The PDK used here is ASAP7 with modified .lib files: the timing, capacitance and power values were changed, while the .lef, .gds and wire RC files are unchanged. All results below are for the modified .lib, and differ from what the original PDK gives.

File: config.mk
export PLATFORM = asap7
export DESIGN_NAME = pmem_arbiter
export DESIGN_NICKNAME = d
export VERILOG_FILES = /design/src/rtl/pmem_arbiter.sv
export SDC_FILE = /design/constraint.sdc
export NUM_CORES = 1
export LEC_CHECK = 0
export ABC_AREA = 0
export BUFFER_PORTS_ARGS = -buffer_cell BUFx2_ASAP7_75t_R
export CAP_MARGIN = 20
export CORE_AREA = 1 1 48.9 49.1
export CORNER = WC
export CTS_BUF_LIST = BUFx16f_ASAP7_75t_R
export DETAILED_ROUTE_END_ITERATION = 12
export DIE_AREA = 0 0 49.9 50.1
export GPL_TIMING_DRIVEN = 0
export SYNTH_ARGS = -nofsm -noshare
export SYNTH_HDL_FRONTEND = slang
export SYNTH_SLANG_ARGS = --single-unit
export WC_NLDM_LIB_FILES = /design/modified/asap7sc7p5t_AO_RVT_SS_nldm_211120.lib /design/modified/asap7sc7p5t_INVBUF_RVT_SS_nldm_220122.lib /design/modified/asap7sc7p5t_OA_RVT_SS_nldm_211120.lib /design/modified/asap7sc7p5t_SIMPLE_RVT_SS_nldm_211120.lib /design/modified/asap7sc7p5t_SEQ_RVT_SS_nldm_220123.lib
File: constraint.sdc
# times in ps, capacitances in fF
create_clock -name clk -period 1190 [get_ports clk]
set_clock_uncertainty 5 [all_clocks]
set_input_delay 238 -clock clk [delete_from_list [all_inputs] [get_ports clk]]
set_output_delay 238 -clock clk [all_outputs]
set_load 2 [all_outputs]
File: src/rtl/pmem_arbiter.sv
// Round-robin arbiter sharing one physical-memory line port between the
// instruction cache and the data cache; the granted side drives memory live.
module pmem_arbiter #(
    parameter int unsigned ADDR_WIDTH = 32,
    parameter int unsigned LINE_WIDTH = 256,
    parameter int unsigned CNT_WIDTH  = 32
) (
    input  logic                  clk,
    input  logic                  rst_n,
    input  logic                  i_pmem_read,
    input  logic [ADDR_WIDTH-1:0] i_pmem_address,
    output logic [LINE_WIDTH-1:0] i_pmem_rdata,
    output logic                  i_pmem_resp,
    input  logic                  d_pmem_read,
    input  logic                  d_pmem_write,
    input  logic [ADDR_WIDTH-1:0] d_pmem_address,
    input  logic [LINE_WIDTH-1:0] d_pmem_wdata,
    output logic [LINE_WIDTH-1:0] d_pmem_rdata,
    output logic                  d_pmem_resp,
    output logic                  mem_read,
    output logic                  mem_write,
    output logic [ADDR_WIDTH-1:0] mem_address,
    output logic [LINE_WIDTH-1:0] mem_wdata,
    input  logic [LINE_WIDTH-1:0] mem_rdata,
    input  logic                  mem_resp,
    output logic                  busy,
    output logic [CNT_WIDTH-1:0]  i_grant_count,
    output logic [CNT_WIDTH-1:0]  d_grant_count
);

    typedef enum logic [1:0] {
        IDLE    = 2'd0,
        GRANT_I = 2'd1,
        GRANT_D = 2'd2
    } state_t;

    state_t state, state_next;
    logic   last_grant_d;
    logic   req_i, req_d;
    logic   done_i, done_d;

    assign req_i = i_pmem_read;
    assign req_d = d_pmem_read | d_pmem_write;

    assign done_i = (state == GRANT_I) && mem_resp;
    assign done_d = (state == GRANT_D) && mem_resp;

    assign i_pmem_rdata = mem_rdata;
    assign d_pmem_rdata = mem_rdata;
    assign busy         = (state != IDLE);

    always_comb begin
        state_next  = state;
        mem_read    = 1'b0;
        mem_write   = 1'b0;
        mem_address = '0;
        mem_wdata   = '0;
        i_pmem_resp = 1'b0;
        d_pmem_resp = 1'b0;
        unique case (state)
            IDLE: begin
                // Contention goes to whoever was not served last.
                if (req_i && req_d)
                    state_next = last_grant_d ? GRANT_I : GRANT_D;
                else if (req_i)
                    state_next = GRANT_I;
                else if (req_d)
                    state_next = GRANT_D;
            end
            GRANT_I: begin
                mem_read    = i_pmem_read;
                mem_address = i_pmem_address;
                if (mem_resp) begin
                    i_pmem_resp = 1'b1;
                    state_next  = IDLE;
                end
            end
            GRANT_D: begin
                mem_read    = d_pmem_read;
                mem_write   = d_pmem_write;
                mem_address = d_pmem_address;
                mem_wdata   = d_pmem_wdata;
                if (mem_resp) begin
                    d_pmem_resp = 1'b1;
                    state_next  = IDLE;
                end
            end
            default: state_next = IDLE;
        endcase
    end

    always_ff @(posedge clk or negedge rst_n) begin
        if (!rst_n) begin
            state         <= IDLE;
            last_grant_d  <= 1'b1;
            i_grant_count <= '0;
            d_grant_count <= '0;
        end else begin
            state <= state_next;
            if (done_i) begin
                last_grant_d <= 1'b0;
                if (i_grant_count != '1)
                    i_grant_count <= i_grant_count + CNT_WIDTH'(1);
            end
            if (done_d) begin
                last_grant_d <= 1'b1;
                if (d_grant_count != '1)
                    d_grant_count <= d_grant_count + CNT_WIDTH'(1);
            end
        end
    end

endmodule

File: asap7_excerpts/config.mk
# Excerpt of asap7/config.mk
# A value set with ?= is a default, which the design's own settings replace.
export DONT_USE_CELLS          = *x1p*_ASAP7* *xp*_ASAP7*
export DONT_USE_CELLS          += SDF* ICG*
export PLACE_DENSITY ?= 0.60
export MIN_ROUTING_LAYER       ?= M2
export MIN_CLK_ROUTING_LAYER   ?= M4
export MAX_ROUTING_LAYER       ?= M7
File: asap7_excerpts/tech.lef
# Excerpt of asap7/lef/asap7_tech_1x_201209.lef
LAYER M1
  TYPE ROUTING ;
  DIRECTION VERTICAL ;
  PITCH 0.036 ;
  WIDTH 0.018 ;
END M1
LAYER M2
  TYPE ROUTING ;
  DIRECTION HORIZONTAL ;
  WIDTH 0.018 ;
  PITCH 0.045 0.036 ;
END M2
LAYER M3
  TYPE ROUTING ;
  DIRECTION VERTICAL ;
  PITCH 0.036 ;
  WIDTH 0.018 ;
END M3
LAYER M4
  TYPE ROUTING ;
  DIRECTION HORIZONTAL ;
  PITCH 0.048 ;
  WIDTH 0.024 ;
END M4
LAYER M5
  TYPE ROUTING ;
  DIRECTION VERTICAL ;
  PITCH 0.048 ;
  WIDTH 0.024 ;
END M5
LAYER M6
  TYPE ROUTING ;
  DIRECTION HORIZONTAL ;
  PITCH 0.064 ;
  WIDTH 0.032 ;
END M6
LAYER M7
  TYPE ROUTING ;
  DIRECTION VERTICAL ;
  PITCH 0.064 ;
  WIDTH 0.032 ;
  TYPE ROUTING ;
  DIRECTION VERTICAL ;
END M7
# Excerpt of asap7/lef/asap7sc7p5t_28_R_1x_220121a.lef
SITE asap7sc7p5t
  CLASS CORE ;
  SIZE 0.054 BY 0.270 ;
END asap7sc7p5t
File: asap7_excerpts/setRC.tcl
# Excerpt of asap7/setRC.tcl
# Resistance in kohm and capacitance in fF, per um of wire. Final timing uses extracted values instead.
set_layer_rc -layer M2 -resistance 4.62311E-02 -capacitance 1.84542E-01
set_layer_rc -layer M3 -resistance 3.63251E-02 -capacitance 1.53955E-01
set_layer_rc -layer M4 -resistance 2.03083E-02 -capacitance 1.89434E-01
set_layer_rc -layer M5 -resistance 1.93005E-02 -capacitance 1.71593E-01
set_layer_rc -layer M6 -resistance 1.18619E-02 -capacitance 1.76146E-01
set_layer_rc -layer M7 -resistance 1.25311E-02 -capacitance 1.47030E-01
set_wire_rc -signal -resistance 3.23151E-02 -capacitance 1.73323E-01
set_wire_rc -clock -resistance 5.13971E-02 -capacitance 1.44549E-01
File: asap7_excerpts/modified/cells.lib
/* Modified .lib (not the original ASAP7 values) */
/* Excerpt of the modified library that the flow read. It holds, for a selection of cell families,
   the type with the most instances after synthesis (run 1). Some cells of the worst setup path
   after synthesis (run 1) are included. Delay tables are given for some arcs of that path, cut to
   the rows and columns near its slews and loads. Further tables are examples, with their first few
   index points only. All files have the units and conditions of the first. Other cells, attributes
   and tables are omitted. */
/* /design/modified/asap7sc7p5t_AO_RVT_SS_nldm_211120.lib (modified) */
library (asap7sc7p5t_AO_RVT_SS_nldm_211120) {
  delay_model : table_lookup;
  capacitive_load_unit (1,ff);
  leakage_power_unit : "1pW";
  time_unit : "1ps";
  voltage_unit : "1V";
  nom_voltage : 0.63;
  lu_table_template (delay_template_7x7_x1) {
    variable_1 : input_net_transition;
    variable_2 : total_output_net_capacitance;
  }
  cell (AO22x1_ASAP7_75t_R) {
    area : 0.13122;
    leakage_power () {
      value : 724.858;
    }
    pin (Y) {
      direction : output;
      function : "(A1 * A2) + (B1 * B2)";
      timing () {
        related_pin : "A1";
        timing_sense : positive_unate;
        timing_type : combinational;
        cell_rise (delay_template_7x7_x1) {
          index_1 ("5, 10");
          index_2 ("0.72, 1.44, 2.88");
          values ( \
            "36.1861, 42.9259, 54.8051", \
            "37.7965, 44.5357, 56.4116" \
          );
        }
      }
    }
    pin (A1) {
      direction : input;
      capacitance : 0.354363;
      rise_capacitance : 0.354363;
      fall_capacitance : 0.352937;
    }
    pin (A2) {
      direction : input;
      capacitance : 0.388293;
      rise_capacitance : 0.38587;
      fall_capacitance : 0.388293;
    }
    pin (B1) {
      direction : input;
      capacitance : 0.377206;
      rise_capacitance : 0.377206;
      fall_capacitance : 0.372327;
    }
    pin (B2) {
      direction : input;
      capacitance : 0.403289;
      rise_capacitance : 0.403289;
      fall_capacitance : 0.403102;
    }
  }
}
/* /design/modified/asap7sc7p5t_INVBUF_RVT_SS_nldm_220122.lib (modified) */
library (asap7sc7p5t_INVBUF_RVT_SS_nldm_211120) {
  lu_table_template (delay_template_7x7_x1) {
    variable_1 : input_net_transition;
    variable_2 : total_output_net_capacitance;
  }
  power_lut_template (power_template_7x7_x1) {
    variable_1 : input_transition_time;
    variable_2 : total_output_net_capacitance;
  }
  cell (BUFx2_ASAP7_75t_R) {
    area : 0.0729;
    leakage_power () {
      value : 1716.17;
    }
    pin (Y) {
      direction : output;
      function : "A";
      timing () {
        related_pin : "A";
        timing_sense : positive_unate;
        timing_type : combinational;
        cell_rise (delay_template_7x7_x1) {
          index_1 ("40, 80, 160, 320");
          index_2 ("5.76, 11.52");
          values ( \
            "73.8944, 100.501", \
            "88.8628, 115.657", \
            "109.519, 136.475", \
            "138.482, 165.082" \
          );
        }
      }
      internal_power () {
        related_pin : "A";
        rise_power (power_template_7x7_x1) {
          index_1 ("5, 10");
          index_2 ("1.44, 2.88");
          values ( \
            "0.0917458, 0.0959246", \
            "0.0904775, 0.0945162" \
          );
        }
      }
    }
    pin (A) {
      direction : input;
      capacitance : 0.64832;
      rise_capacitance : 0.64832;
      fall_capacitance : 0.64816;
    }
  }
  cell (INVx1_ASAP7_75t_R) {
    area : 0.04374;
    leakage_power () {
      value : 424.295;
    }
    pin (Y) {
      direction : output;
      function : "!A";
      timing () {
        related_pin : "A";
        timing_sense : negative_unate;
        timing_type : combinational;
        cell_rise (delay_template_7x7_x1) {
          index_1 ("80, 160");
          index_2 ("2.88, 5.76");
          values ( \
            "83.3731, 117.799", \
            "112.415, 160.689" \
          );
        }
      }
    }
    pin (A) {
      direction : input;
      capacitance : 0.781334;
      rise_capacitance : 0.781334;
      fall_capacitance : 0.780451;
    }
  }
}
/* /design/modified/asap7sc7p5t_OA_RVT_SS_nldm_211120.lib (modified) */
library (asap7sc7p5t_OA_RVT_SS_nldm_211120) {
  lu_table_template (delay_template_7x7_x1) {
    variable_1 : input_net_transition;
    variable_2 : total_output_net_capacitance;
  }
  cell (OA21x2_ASAP7_75t_R) {
    area : 0.10206;
    leakage_power () {
      value : 2395.85;
    }
    pin (Y) {
      direction : output;
      function : "(A1 * B) + (A2 * B)";
      timing () {
        related_pin : "A1";
        timing_sense : positive_unate;
        timing_type : combinational;
        cell_rise (delay_template_7x7_x1) {
          index_1 ("5, 10, 20");
          index_2 ("1.44, 2.88, 5.76");
          values ( \
            "35.6328, 42.4794, 54.4294", \
            "37.4395, 44.2955, 56.2494", \
            "41.5132, 48.3366, 60.2995" \
          );
        }
      }
    }
    pin (A1) {
      direction : input;
      capacitance : 0.625866;
      rise_capacitance : 0.620164;
      fall_capacitance : 0.625866;
    }
    pin (A2) {
      direction : input;
      capacitance : 0.662367;
      rise_capacitance : 0.662367;
      fall_capacitance : 0.661417;
    }
    pin (B) {
      direction : input;
      capacitance : 0.648562;
      rise_capacitance : 0.648562;
      fall_capacitance : 0.641167;
    }
  }
}
/* /design/modified/asap7sc7p5t_SIMPLE_RVT_SS_nldm_211120.lib (modified) */
library (asap7sc7p5t_SIMPLE_RVT_SS_nldm_211120) {
  lu_table_template (delay_template_7x7_x1) {
    variable_1 : input_net_transition;
    variable_2 : total_output_net_capacitance;
  }
  power_lut_template (power_template_7x7_x1) {
    variable_1 : input_transition_time;
    variable_2 : total_output_net_capacitance;
  }
  cell (AND3x1_ASAP7_75t_R) {
    area : 0.08748;
    leakage_power () {
      value : 1266.55;
    }
    pin (Y) {
      direction : output;
      function : "(A * B * C)";
      timing () {
        related_pin : "A";
        timing_sense : positive_unate;
        timing_type : combinational;
        cell_rise (delay_template_7x7_x1) {
          index_1 ("40, 80, 160, 320");
          index_2 ("1.44, 2.88");
          values ( \
            "77.9162, 94.4847", \
            "92.7701, 109.813", \
            "114.006, 131.382", \
            "145.689, 163.183" \
          );
        }
      }
      internal_power () {
        related_pin : "C";
        rise_power (power_template_7x7_x1) {
          index_1 ("5, 10, 20");
          index_2 ("0.72, 1.44");
          values ( \
            "0.0799633, 0.0829348", \
            "0.078055, 0.0809604", \
            "0.0753967, 0.0781182" \
          );
        }
      }
    }
    pin (A) {
      direction : input;
      capacitance : 0.762649;
      rise_capacitance : 0.760394;
      fall_capacitance : 0.762649;
    }
    pin (B) {
      direction : input;
      capacitance : 0.710475;
      rise_capacitance : 0.710475;
      fall_capacitance : 0.697758;
    }
    pin (C) {
      direction : input;
      capacitance : 0.709377;
      rise_capacitance : 0.709377;
      fall_capacitance : 0.694202;
    }
  }
  cell (NAND2x1_ASAP7_75t_R) {
    area : 0.08748;
    leakage_power () {
      value : 571.144;
    }
    pin (Y) {
      direction : output;
      function : "(!A) + (!B)";
      timing () {
        related_pin : "A";
        timing_sense : negative_unate;
        timing_type : combinational;
        cell_rise (delay_template_7x7_x1) {
          index_1 ("5, 10, 20");
          index_2 ("0.72, 1.44");
          values ( \
            "24.7578, 32.6081", \
            "27.4772, 35.395", \
            "33.3284, 41.1981" \
          );
        }
      }
    }
    pin (A) {
      direction : input;
      capacitance : 1.10063;
      rise_capacitance : 1.10063;
      fall_capacitance : 1.06198;
    }
    pin (B) {
      direction : input;
      capacitance : 1.10009;
      rise_capacitance : 1.09998;
      fall_capacitance : 1.10009;
    }
  }
  cell (NOR2x1_ASAP7_75t_R) {
    area : 0.08748;
    leakage_power () {
      value : 1311.95;
    }
    pin (Y) {
      direction : output;
      function : "(!A * !B)";
      timing () {
        related_pin : "A";
        timing_sense : negative_unate;
        timing_type : combinational;
        cell_rise (delay_template_7x7_x1) {
          index_1 ("5, 10");
          index_2 ("0.72, 1.44");
          values ( \
            "16.4547, 21.9419", \
            "18.3806, 23.9085" \
          );
        }
      }
    }
    pin (A) {
      direction : input;
      capacitance : 1.20346;
      rise_capacitance : 1.16876;
      fall_capacitance : 1.20346;
    }
    pin (B) {
      direction : input;
      capacitance : 1.22324;
      rise_capacitance : 1.22324;
      fall_capacitance : 1.22103;
    }
  }
  cell (OR4x1_ASAP7_75t_R) {
    area : 0.10206;
    leakage_power () {
      value : 712.736;
    }
    pin (Y) {
      direction : output;
      function : "(A) + (B) + (C) + (D)";
      timing () {
        related_pin : "A";
        timing_sense : positive_unate;
        timing_type : combinational;
        cell_rise (delay_template_7x7_x1) {
          index_1 ("5, 10");
          index_2 ("0.72, 1.44");
          values ( \
            "23.0065, 28.8304", \
            "25.243, 31.0679" \
          );
        }
      }
    }
    pin (A) {
      direction : input;
      capacitance : 0.698025;
      rise_capacitance : 0.698025;
      fall_capacitance : 0.694474;
    }
    pin (B) {
      direction : input;
      capacitance : 0.642449;
      rise_capacitance : 0.634386;
      fall_capacitance : 0.642449;
    }
    pin (C) {
      direction : input;
      capacitance : 0.637375;
      rise_capacitance : 0.627413;
      fall_capacitance : 0.637375;
    }
    pin (D) {
      direction : input;
      capacitance : 0.661432;
      rise_capacitance : 0.649267;
      fall_capacitance : 0.661432;
    }
  }
  cell (TIEHIx1_ASAP7_75t_R) {
    area : 0.04374;
    leakage_power () {
      value : 0.993098;
    }
    pin (H) {
      direction : output;
      function : "1";
    }
  }
  cell (XNOR2x2_ASAP7_75t_R) {
    area : 0.16038;
    leakage_power () {
      value : 1771.18;
    }
    pin (Y) {
      direction : output;
      function : "(A * B) + (!A * !B)";
      timing () {
        related_pin : "A";
        timing_sense : positive_unate;
        timing_type : combinational;
        when : "B";
        cell_rise (delay_template_7x7_x1) {
          index_1 ("5, 10");
          index_2 ("1.44, 2.88, 5.76");
          values ( \
            "36.093, 42.754, 54.263", \
            "37.5909, 44.2542, 55.7644" \
          );
        }
      }
    }
    pin (A) {
      direction : input;
      capacitance : 1.08263;
      rise_capacitance : 1.08165;
      fall_capacitance : 1.08263;
    }
    pin (B) {
      direction : input;
      capacitance : 1.03055;
      rise_capacitance : 1.03055;
      fall_capacitance : 0.928378;
    }
  }
}
/* /design/modified/asap7sc7p5t_SEQ_RVT_SS_nldm_220123.lib (modified) */
library (asap7sc7p5t_SEQ_RVT_SS_nldm_220123) {
  lu_table_template (delay_template_7x7) {
    variable_1 : input_net_transition;
    variable_2 : total_output_net_capacitance;
  }
  power_lut_template (passive_power_template_7x1) {
    variable_1 : input_transition_time;
  }
  cell (DFFASRHQNx1_ASAP7_75t_R) {
    area : 0.37908;
    leakage_power () {
      value : 1882.06;
    }
    pin (QN) {
      direction : output;
      function : "IQN";
      timing () {
        related_pin : "CLK";
        timing_sense : non_unate;
        timing_type : rising_edge;
        cell_fall (delay_template_7x7) {
          index_1 ("5, 10");
          index_2 ("1.44, 2.88, 5.76");
          values ( \
            "134.548, 155.841, 186.666", \
            "137.327, 158.625, 189.429" \
          );
        }
      }
    }
    pin (CLK) {
      direction : input;
      capacitance : 0.503419;
      rise_capacitance : 0.503419;
      fall_capacitance : 0.502739;
      internal_power () {
        when : "(!D * !RESETN * !SETN * !QN)";
        rise_power (passive_power_template_7x1) {
          index_1 ("5, 10, 20");
          values ( \
            "0.15071, 0.149594, 0.147826" \
          );
        }
      }
    }
    pin (D) {
      direction : input;
      capacitance : 0.612261;
      rise_capacitance : 0.612261;
      fall_capacitance : 0.605164;
    }
    pin (RESETN) {
      direction : input;
      capacitance : 0.816669;
      rise_capacitance : 0.816669;
      fall_capacitance : 0.813237;
    }
    pin (SETN) {
      direction : input;
      capacitance : 1.19064;
      rise_capacitance : 1.19064;
      fall_capacitance : 1.19004;
    }
    ff (IQN,IQNN) {
      clear : "!SETN";
      clocked_on : "CLK";
      next_state : "!D";
      preset : "!RESETN";
    }
  }
}
The following results are with the modified .lib, not the original.
# == Use of the excerpt's cells after synthesis (run 1) ==
# synth_cell_usage
cell,n,area_um2
BUFx2,575,41.918
AND3x1,259,22.657
INVx1,76,3.324
DFFASRHQNx1,67,25.398
AO22x1,33,4.330
OR4x1,30,3.062
XNOR2x2,29,4.651
NOR2x1,21,1.837
OA21x2,13,1.327
NAND2x1,3,0.262
TIEHIx1,1,0.044
types not in the excerpt (20),112,11.649
all cells,1219,120.460

# == Worst setup path after synthesis (run 1), arc by arc ==
# No wires, ideal clock.
# synth_launch
path_type,register -> output
launch_clock_arrival_ps,0.0
# synth_arcs
cell,arc,edge_in_out,input_transition_ps,fanout,load_fF,arc_delay_ps,out_arrival_ps
DFFASRHQNx1,CLK to QN,rise to fall,0.0,6,4.28,168.1,168.1
INVx1,A to Y,fall to rise,109.9,7,4.56,117.2,285.3
BUFx2,A to Y,rise to rise,148.9,10,7.27,113.7,399.1
BUFx2,A to Y,rise to rise,85.4,10,7.60,98.8,497.9
AND3x1,A to Y,rise to rise,86.4,1,2.00,101.1,599.0
# synth_capture
arrival_ps,599.0
required_ps,947.0
path_slack_ps,348.0

The following results are with the modified .lib, not the original.
==> flow_metrics.py, run 1 <==
metrics = {
    "timing": {
        "setup_ws_ps": 65.0,
        "hold_viol": 0,
        "max_slew_margin": 0.374,
        "final_max_slew_viol_count": 0,
        "setup_violations": 0,
        "tightestPinTransition_ps": 200,
        "fin_crit_sh": 0.945,
        "setup-tns-final_ps": 0,
        "period_minus_slack_ps": 1125,
        "max_freq_mhz": 889,
        "rsz0062_at_grt": "false",
    },
    "layout": {
        "regArea_um2": 25.4,
        "nets": 3075,
        "syn2layout_area_growth_pct": 88.8,
        "drive_gt1_frac": 0.746,
        "final_cell_mix": "BUFx2 (1767), AND3x1 (259), INVx1 (78)",
        "final_common_cell": "BUFx2",
        "multi_input_area_um2": 49.1,
        "nFillCells": 8745,
        "antenna-diode-count": 0,
    },
    "setup_path": {
        "crit_fanout": 10,
        "path_class": "reg -> out",
        "worstReg2RegEnd": "d_grant_count[9]",
        "cp-end-kind": "output pin",
        "reg2reg_from": "d_grant_count[9]",
        "reg2reg_depth": 7,
        "required_ps": 947,
        "crit_path_cell_trace": "INVx2, BUFx6f, BUFx2, BUFx2, AND3x1, BUFx2",
        "critPathMaxStageDelay_ps": 197,
        "critPathMostFrequentCell": "BUFx2",
        "worstPathArrival_ps": 882,
        "cpMaxStageDelayCell": "DFFASRHQNx1",
        "critPathLaunchType": "flip-flop",
        "cp-startpoint": "state[1]",
        "rrSetupSlack_ps": 339,
    },
    "clock_tree": {
        "h-tree-depth": 3,
        "clock_path_buffers": 2,
        "cts-root-buf": "BUFx16f",
        "clk_pin_slew_worst_paths_ps": 24,
        "cts_tree": "built",
        "cts.sink_count": 67,
        "cts_made_buffers": 9,
        "clk_latency_ps": 107,
    },
    "logic_synthesis": {
        "yosys-top-cells-area": "BUFx2 (35%), DFFASRHQNx1 (21%), AND3x1 (19%), XNOR2x2 (3.9%), AO22x1 (3.6%)",
        "synth.avg_cell_area_um2": 0.0988,
        "synthDistinctLibCells": 31,
        "synth_seq_area_share": 0.211,
        "synthCells": 1219,
        "yosysWarnings": 1,
        "yosys.area.top_type": "BUFx2",
        "synth_seq_cells": 67,
        "syn_area_um2": 120,
        "synth_top_area_share": 0.348,
    },
    "die": {
        "die_area_um2": 2500,
        "start_util": 0.0527,
        "io_pins": 1451,
        "fp.dieW_um": 49.9,
        "die_h_um": 50.1,
        "rows": 177,
        "core_area_um2": 2290,
    },
    "power_and_ir_drop": {
        "pwr-share-comb": 0.799,
        "switching_share": 0.628,
        "vdd.ir_drop.worst_mv": 1.06,
        "seqPwrFrac": 0.099,
        "p_leak_nw": 2350,
        "power_per_cell_area_nw_per_um2": 2410,
        "p_sw_w": 0.000344,
        "p_clk_frac": 0.102,
        "p_int_w": 0.000201,
    },
    "placed_design": {
        "dpl.hpwl_um": 18200,
        "place.gp.congestion": 0.788,
        "dp_slack_ps": 136,
        "io_buffers": 1194,
    },
    "grt": {
        "grt_use_total": 0.0860,
        "grt_max_degree": 31,
        "grt_pass1_wl_um": 21900,
        "grt-ovfl-total": 0,
        "grt_pass1_vias": 16400,
    },
    "flow_run": {
        "drv_cap": 0,
    },
    "worst_hold_path": {
        "min_path_type": "in -> async",
    },
    "run_status": {
        "status": "finished clean",
    },
    "drt": {
        "route.m3.wl_um": 6020,
        "first_iter_violations": 278,
        "routed_wl_um": 19100,
        "route.detailed.drc": 0,
        "wl_m4_um": 5230,
        "postRouteAntennaNets": 0,
        "wl_m2_um": 5430,
        "vias": 18600,
        "drt-wirelength-per-cell_um": 6.49,
        "vias_per_cell": 6.32,
        "drtPass1Iterations": 4,
    },
}
==> power by group through the flow <==
stage               clock network [W]  logic, W  registers, W
floorplan                           0  0.000228     0.0000524
global placement                    0  0.000446     0.0000544
detailed placement                  0  0.000449     0.0000546
CTS                         0.0000560  0.000451     0.0000540
global route                0.0000579  0.000465     0.0000549
finish                      0.0000558  0.000438     0.0000542
==> logic make-up (layout without fill, tap and decap cells) <==
kind of cell / count (synthesis) / count (layout) / share of synthesized area
other: 1 / 67 / 0.000363
buffers and inverters: 658 / 1871 / 0.381
AOI/OAI and AO/OA: 81 / 81 / 0.0794
DFF: 67 / 67 / 0.211
and+or+nand+nor: 382 / 382 / 0.288
xor gates and xnor gates: 30 / 30 / 0.0401
==> worst max-delay path by stage <==
stage | to | slack (ps) | depth (start not counted)
floorplan | mem_wdata[225] | 348 | 4
detailed placement | mem_wdata[229] | 136 | 6
finish | mem_wdata[52] | 65 | 6
global route | mem_wdata[229] | 10 | 6
global placement | mem_wdata[229] | 0.6 | 5
CTS | mem_wdata[229] | 11 | 6
==> per-stage QoR <==
stage          std cells  power, W  hold WS, ps  area [µm²]  utilization
5_1_grt             2941  0.000578          136         227       0.0994
3_5_place_dp        2925  0.000504          139         224       0.0980
3_3_place_gp        2922  0.000501          136         223       0.0977
6_report            2941  0.000548          134         227       0.0994
2_1_floorplan       1285  0.000281          126         123            -
4_1_cts             2941  0.000561          132         227       0.0994
==> state kept, by name, indices dropped and copies added (netlist names) <==
register and count:
d_grant_count 32, i_grant_count 32, last_grant_d 1, state 2
==> per-layer routing <==
metal	global-route usage	share of wire
M3	0.119	0.32
M5	0.0549	0.12
M2	0.140	0.28
M6	0.00497	0.0090
M7	0	0
M4	0.124	0.27
==> critical path, delay by kind of cell, from the launching register on <==
family                 cells  cell delay (ps)
and+or+nand+nor            1              121
buffers and inverters      5              437
DFF                        1              197
==> synth_stat cells <==
cell and number:
OA21x2 13, OR4x2 3, AND3x1 259, OAI21x1 11
DFFASRHQNx1 67, NOR3x1 4, AND4x2 1, BUFx3 2
AOI21x1 11, AO21x1 9, OR4x1 30, OA22x2 2
OR3x1 27, OR5x1 10, AND2x2 11, TIEHIx1 1
INVx2 2, OR2x2 8, BUFx2 575, AND4x1 2
XNOR2x1 1, BUFx6f 1, AO22x1 33, INVx1 76
NAND2x1 3, BUFx4f 2, OA211x2 1, OR5x2 3
AOI22x1 1, NOR2x1 21, XNOR2x2 29
==> area by class of cell <==
type	instances	share of cell area
tap	443	0.0568
multi-input combinational	493	0.216
sequential	67	0.112
clock buffer	9	0.0127
timing repair buffer	1197	0.386
tie	67	0.0129
clock inverter	7	0.00180
inverter	78	0.0152
buffer	580	0.187
==> repair_timing <==
item	in CTS	in global routing
endpoints found under the setup margin	0	2
hold buffers	0	0
setup buffers	0	0
resized for setup	0	1
Note: power is estimated with default switching activity, not from simulation.
==> run 2: changes to the inputs <==
Settings changed: CELL_PAD_IN_SITES_DETAIL_PLACEMENT from default to 0, CELL_PAD_IN_SITES_GLOBAL_PLACEMENT from default to 1, CORE_AREA 1 1 48.9 49.1 to 1 1 48.4 48.6, DIE_AREA 0 0 49.9 50.1 to 0 0 49.4 49.6, PLACE_DENSITY_LB_ADDON from default to 0.1, SETUP_SLACK_MARGIN from default to 50.0.
The following results are with the modified .lib, not the original.
==> run 2 against run 1 <==
  * Maximum frequency is 4.2% higher
  * First-iteration DRC count is 26% lower
  * Register-to-register slack got worse by 27 ps
  * Global-route usage fell by 1.2 points
  * Via count fell by 7.0%
  * Die area is 2.0% lower
  * Setup slack improved by 45 ps
  * Cell area is 0.32% higher
  * Hold slack got worse by 32 ps
  * Sequential share of layout area about the same
  * Critical path depth decreased by 1
  * Clock power grew 17%
  * Highest routed layer unchanged
==> flow_metrics.py, run 2 (synthesized netlist as in run 1, its figures left out) <==
metrics = {
    "run_status": {
        "status": "finished clean",
    },
    "drt": {
        "wl_m2_um": 4740,
        "route.detailed.drc": 0,
        "drt-wirelength-per-cell_um": 5.44,
        "vias": 17300,
        "first_iter_violations": 206,
        "drtPass1Iterations": 4,
        "route.m3.wl_um": 6130,
        "wl_m4_um": 3500,
        "vias_per_cell": 5.88,
        "routed_wl_um": 16000,
        "postRouteAntennaNets": 0,
    },
    "grt": {
        "grt-ovfl-total": 0,
        "grt_max_degree": 27,
        "grt_pass1_wl_um": 18900,
        "grt_pass1_vias": 15400,
        "grt_use_total": 0.0741,
    },
    "clock_tree": {
        "cts_made_buffers": 9,
        "h-tree-depth": 3,
        "cts.sink_count": 67,
        "cts-root-buf": "BUFx16f",
        "clk_latency_ps": 112,
        "hold_buffers": 0,
        "clock_path_buffers": 2,
        "clk_pin_slew_worst_paths_ps": 26,
        "cts_tree": "built",
    },
    "power_and_ir_drop": {
        "p_sw_w": 0.000330,
        "seqPwrFrac": 0.101,
        "p_clk_frac": 0.121,
        "vdd.ir_drop.worst_mv": 0.523,
        "switching_share": 0.612,
        "power_per_cell_area_nw_per_um2": 2370,
        "p_int_w": 0.000207,
        "power.total_w": 0.000540,
        "p_leak_nw": 2370,
        "pwr-share-comb": 0.779,
    },
    "layout": {
        "final_cell_mix": "BUFx2 (1769), AND3x1 (259), INVx1 (76)",
        "syn2layout_area_growth_pct": 89.4,
        "reg.largest.list": "d_grant_count: 32 flops, i_grant_count: 32 flops, state: 2 flops",
        "nets": 3077,
        "drive_gt1_frac": 0.747,
        "final_common_cell": "BUFx2",
        "antenna-diode-count": 0,
    },
    "placed_design": {
        "dpl.hpwl_um": 15100,
        "io_buffers": 1194,
        "place.gp.congestion": 0.583,
    },
    "setup_path": {
        "worstPathArrival_ps": 837,
        "crit_fanout": 10,
        "worstReg2RegEnd": "i_grant_count[7]",
        "reg2reg_depth": 9,
        "critPathLaunchType": "flip-flop",
        "rrSetupSlack_ps": 312,
        "required_ps": 947,
        "path_class": "reg -> out",
        "cp-end-kind": "output pin",
        "reg2reg_from": "i_grant_count[0]",
    },
    "timing": {
        "fin_crit_sh": 0.907,
        "period_minus_slack_ps": 1080,
        "final_max_slew_viol_count": 0,
        "setup_violations": 0,
        "max_slew_margin": 0.424,
        "tightestPinTransition_ps": 184,
        "max_freq_mhz": 926,
        "rsz0062_at_grt": "false",
        "setup-tns-final_ps": 0,
        "hold_viol": 0,
    },
    "die": {
        "rows": 176,
        "core_area_um2": 2250,
        "die_area_um2": 2450,
        "die_h_um": 49.6,
        "io_pins": 1451,
        "fp.dieW_um": 49.4,
        "start_util": 0.0535,
    },
    "worst_hold_path": {
        "min_path_type": "in -> async",
    },
    "flow_run": {
        "drv_cap": 0,
    },
}
==> run 2: routing by layer <==
| metal | share of wire | GRT usage | vias up |
|---|---|---|---|
| M5 | 0.10 | 0.0418 | 20 |
| M7 | 0 | 0 | - |
| M2 | 0.30 | 0.119 | 8486 |
| M3 | 0.38 | 0.125 | 1863 |
| M1 | - | - | 6003 |
| M6 | 0.00013 | 0.0000251 | 0 |
| M4 | 0.22 | 0.0870 | 913 |
==> run 2: worst max-delay path by stage <==
| stage | startpoint | endpoint | slack [ps] | cells after the start |
|---|---|---|---|---|
| 5_1_grt | state[1] | mem_wdata[122] | 83 | 5 |
| 4_1_cts | state[1] | mem_wdata[121] | 50 | 5 |
| 3_5_place_dp | state[1] | mem_wdata[121] | 61 | 5 |
| 2_1_floorplan | state[1] | mem_wdata[225] | 348 | 4 |
| 3_3_place_gp | state[1] | mem_wdata[121] | 71 | 5 |
| 6_report | state[1] | mem_wdata[226] | 110 | 5 |
==> run 2: metrics by stage <==
step / instance area (µm²) / util / setup WS [ps] / std cells / hold WS [ps]
4_1_cts: 228 / 0.101 / 49.8 / 2938 / 97.8
3_3_place_gp: 223 / 0.0992 / 70.6 / 2920 / 137
3_5_place_dp: 224 / 0.0995 / 60.8 / 2922 / 134
5_1_grt: 228 / 0.101 / 83.3 / 2941 / 101
6_report: 228 / 0.101 / 110 / 2941 / 103
2_1_floorplan: 123 / - / 348 / 1285 / 126
==> run 2: final cells by class <==
| class | count | area [µm²] |
|---|---|---|
| plain buffers | 580 | 42.5 |
| clock buffers | 11 | 3.53 |
| clock inverters | 5 | 0.335 |
| fillers | 9369 | 2020 |
| inverters | 78 | 3.47 |
| multi-input cells | 493 | 49.1 |
| flip-flops and latches | 67 | 25.4 |
| well taps | 441 | 12.9 |
| tie cells | 67 | 2.93 |
| repair buffers | 1199 | 88.0 |
==> run 2: power by group through the flow <==
stage	combinational (W)	sequential (W)	clock (W)
after floorplan	0.000228	0.0000524	0
after global placement	0.000443	0.0000559	0
after detailed placement	0.000439	0.0000552	0
after CTS	0.000440	0.0000549	0.0000676
after global routing	0.000455	0.0000555	0.0000703
final	0.000420	0.0000544	0.0000652
==> run 2: timing repair <==
item | CTS | global route
setup buffers | 0 | 3
endpoints found under the setup margin | 240 | 12
endpoints found under the hold margin | 0 | 0
gates resized for setup | 4 | 0
==> run 2: worst max-delay path, stage by stage (launching register included) <==
cell,delay (ps)
DFFASRHQNx1,179
INVx3,84
BUFx2,112
BUFx2,115
AND3x1,141
BUFx2,84
==> run 3: changes to the inputs <==
Settings changed: CELL_PAD_IN_SITES_DETAIL_PLACEMENT 0 to default, CELL_PAD_IN_SITES_GLOBAL_PLACEMENT 1 to default, CORE_AREA 1 1 48.4 48.6 to 1 1 48.9 49.1, DIE_AREA 0 0 49.4 49.6 to 0 0 49.9 50.1, PLACE_DENSITY_LB_ADDON 0.1 to default.
The following results are with the modified .lib, not the original.
==> run 3 against run 2 <==
  * Cell count about the same
  * Power rose by 1.5%
  * Register-to-register slack better by 27 ps
  * Wire length up 19%
  * Critical endpoint is now mem_wdata[52]
  * Critical path depth up 1
  * Cell area decreased by 0.29%
  * Non-clock buffer count down 1
  * Clock-buffer cell count fell by 2
  * Setup slack improved by 7.2 ps
  * Critical path type unchanged
  * Sequential share of layout area about the same
  * First-iteration DRC count up 59%
  * Via count is 7.8% higher
==> flow_metrics.py, run 3 (synthesized netlist as in run 1, its figures left out) <==
metrics = {
    "die": {
        "fp.dieW_um": 49.9,
        "core_area_um2": 2290,
        "die_area_um2": 2500,
        "io_pins": 1451,
        "die_h_um": 50.1,
        "rows": 177,
        "start_util": 0.0527,
    },
    "clock_tree": {
        "clk_latency_ps": 106,
        "cts-root-buf": "BUFx16f",
        "h-tree-depth": 3,
        "clock_path_buffers": 2,
        "hold_buffers": 0,
        "cts_tree": "built",
        "cts_made_buffers": 9,
        "cts.sink_count": 67,
        "clk_pin_slew_worst_paths_ps": 24,
    },
    "layout": {
        "final_common_cell": "BUFx2",
        "final_cell_mix": "BUFx2 (1768), AND3x1 (259), INVx1 (78)",
        "syn2layout_area_growth_pct": 88.8,
        "final_util": 0.0995,
        "reg.largest.list": "d_grant_count: 32 flops, i_grant_count: 32 flops, state: 2 flops",
        "drive_gt1_frac": 0.746,
        "nets": 3076,
        "antenna-diode-count": 0,
    },
    "setup_path": {
        "crit_fanout": 10,
        "required_ps": 947,
        "crit_path_cell_trace": "INVx2, BUFx6f, BUFx2, BUFx2, AND3x1, BUFx2",
        "critPathTopFamily": "buffers and inverters",
        "critPathMostFrequentCell": "BUFx2",
        "critPathMaxStageDelay_ps": 161,
        "critical_path_buf_inv_count": 5,
        "path_class": "reg -> out",
        "critPathLaunchType": "flip-flop",
        "cpMaxStageDelayCell": "DFFASRHQNx1",
        "worstPathArrival_ps": 829,
        "cp-end-kind": "output pin",
    },
    "timing": {
        "setup_violations": 0,
        "final_max_slew_viol_count": 0,
        "period_minus_slack_ps": 1072,
        "fin_crit_sh": 0.901,
        "rsz0062_at_grt": "false",
        "max_freq_mhz": 933,
        "setup-tns-final_ps": 0,
        "max_slew_margin": 0.380,
        "tightestPinTransition_ps": 199,
        "hold_viol": 0,
    },
    "drt": {
        "route.detailed.drc": 0,
        "drt-wirelength-per-cell_um": 6.49,
        "postRouteAntennaNets": 0,
        "routed_wl_um": 19100,
        "vias": 18600,
        "vias_per_cell": 6.33,
        "first_iter_violations": 328,
        "drtPass1Iterations": 4,
    },
    "placed_design": {
        "dpl.hpwl_um": 18200,
        "place.gp.congestion": 0.788,
        "io_buffers": 1194,
    },
    "grt": {
        "grt_use_total": 0.0860,
        "grt_max_degree": 31,
        "grt_pass1_vias": 16400,
        "grt_pass1_wl_um": 21900,
        "grt-ovfl-total": 0,
    },
    "run_status": {
        "status": "finished clean",
    },
    "power_and_ir_drop": {
        "power_per_cell_area_nw_per_um2": 2410,
        "vdd.ir_drop.worst_mv": 1.06,
        "p_leak_nw": 2350,
    },
    "worst_hold_path": {
        "min_path_type": "in -> async",
    },
    "flow_run": {
        "drv_cap": 0,
    },
}
## run 3: final timing paths
check | depth (start not counted) | slack (ps) | from | end
max reg2reg | 7 | 339 | d_grant_count[9] | d_grant_count[9]
max | 6 | 118 | state[1] | mem_wdata[52]
max in group asynchronous | 2 | 861 | rst_n | last_grant_d
min in group clk | 1 | 141 | d_grant_count[31] | d_grant_count[31]
min | 1 | 135 | rst_n | d_grant_count[29]
min reg2reg | 1 | 141 | d_grant_count[31] | d_grant_count[31]
## run 3: what timing repair did
item                                    in CTS  in global routing
hold endpoints to repair                     0                  0
setup buffers                                1                  0
endpoints found under the setup margin      17                  0
gates resized for setup                      1                  0
## run 3: power breakdown
group          internal (W)  switching (W)
clock             0.0000280      0.0000278
sequential        0.0000400      0.0000136
combinational      0.000133       0.000303
total              0.000201       0.000344
## run 3: metrics by stage
stage	setup WS (ps)	power [W]	hold slack [ps]	instance area, µm²	std cells
2_1_floorplan	348	0.000281	126	123	1285
3_3_place_gp	0.554	0.000501	136	223	2922
3_5_place_dp	136	0.000504	139	224	2925
4_1_cts	90.4	0.000561	132	227	2942
5_1_grt	65.4	0.000579	136	227	2942
6_report	118	0.000548	135	227	2942
## run 3: worst register-to-register path: stages, from the launching register on
cell and delay [ps]:
DFFASRHQNx1 199, OR4x1 129, OR5x1 142, NOR3x1 45, BUFx3 82, OR3x1 87
NOR2x1 62, XNOR2x2 61
## run 3: layout make-up
type	instances	area (µm²)
plain buffers	580	42.5
clock buffers	9	2.89
clock inverters	7	0.408
fillers	8748	2060
inverters	78	3.46
multi-input cells	493	49.1
flip-flops and latches	67	25.4
well taps	443	12.9
tie cells	67	2.93
repair buffers	1198	87.9
## run 3: metal layers
layer  track usage  up-vias  share of wire  wire [µm]
M1               -     6001              -          -
M2           0.140     9073           0.29       5450
M3           0.119     2554           0.32       6030
M4           0.124      951           0.27       5230
M5          0.0548       46           0.12       2230
M6         0.00497        0         0.0075        144
M7               0        -              0          0
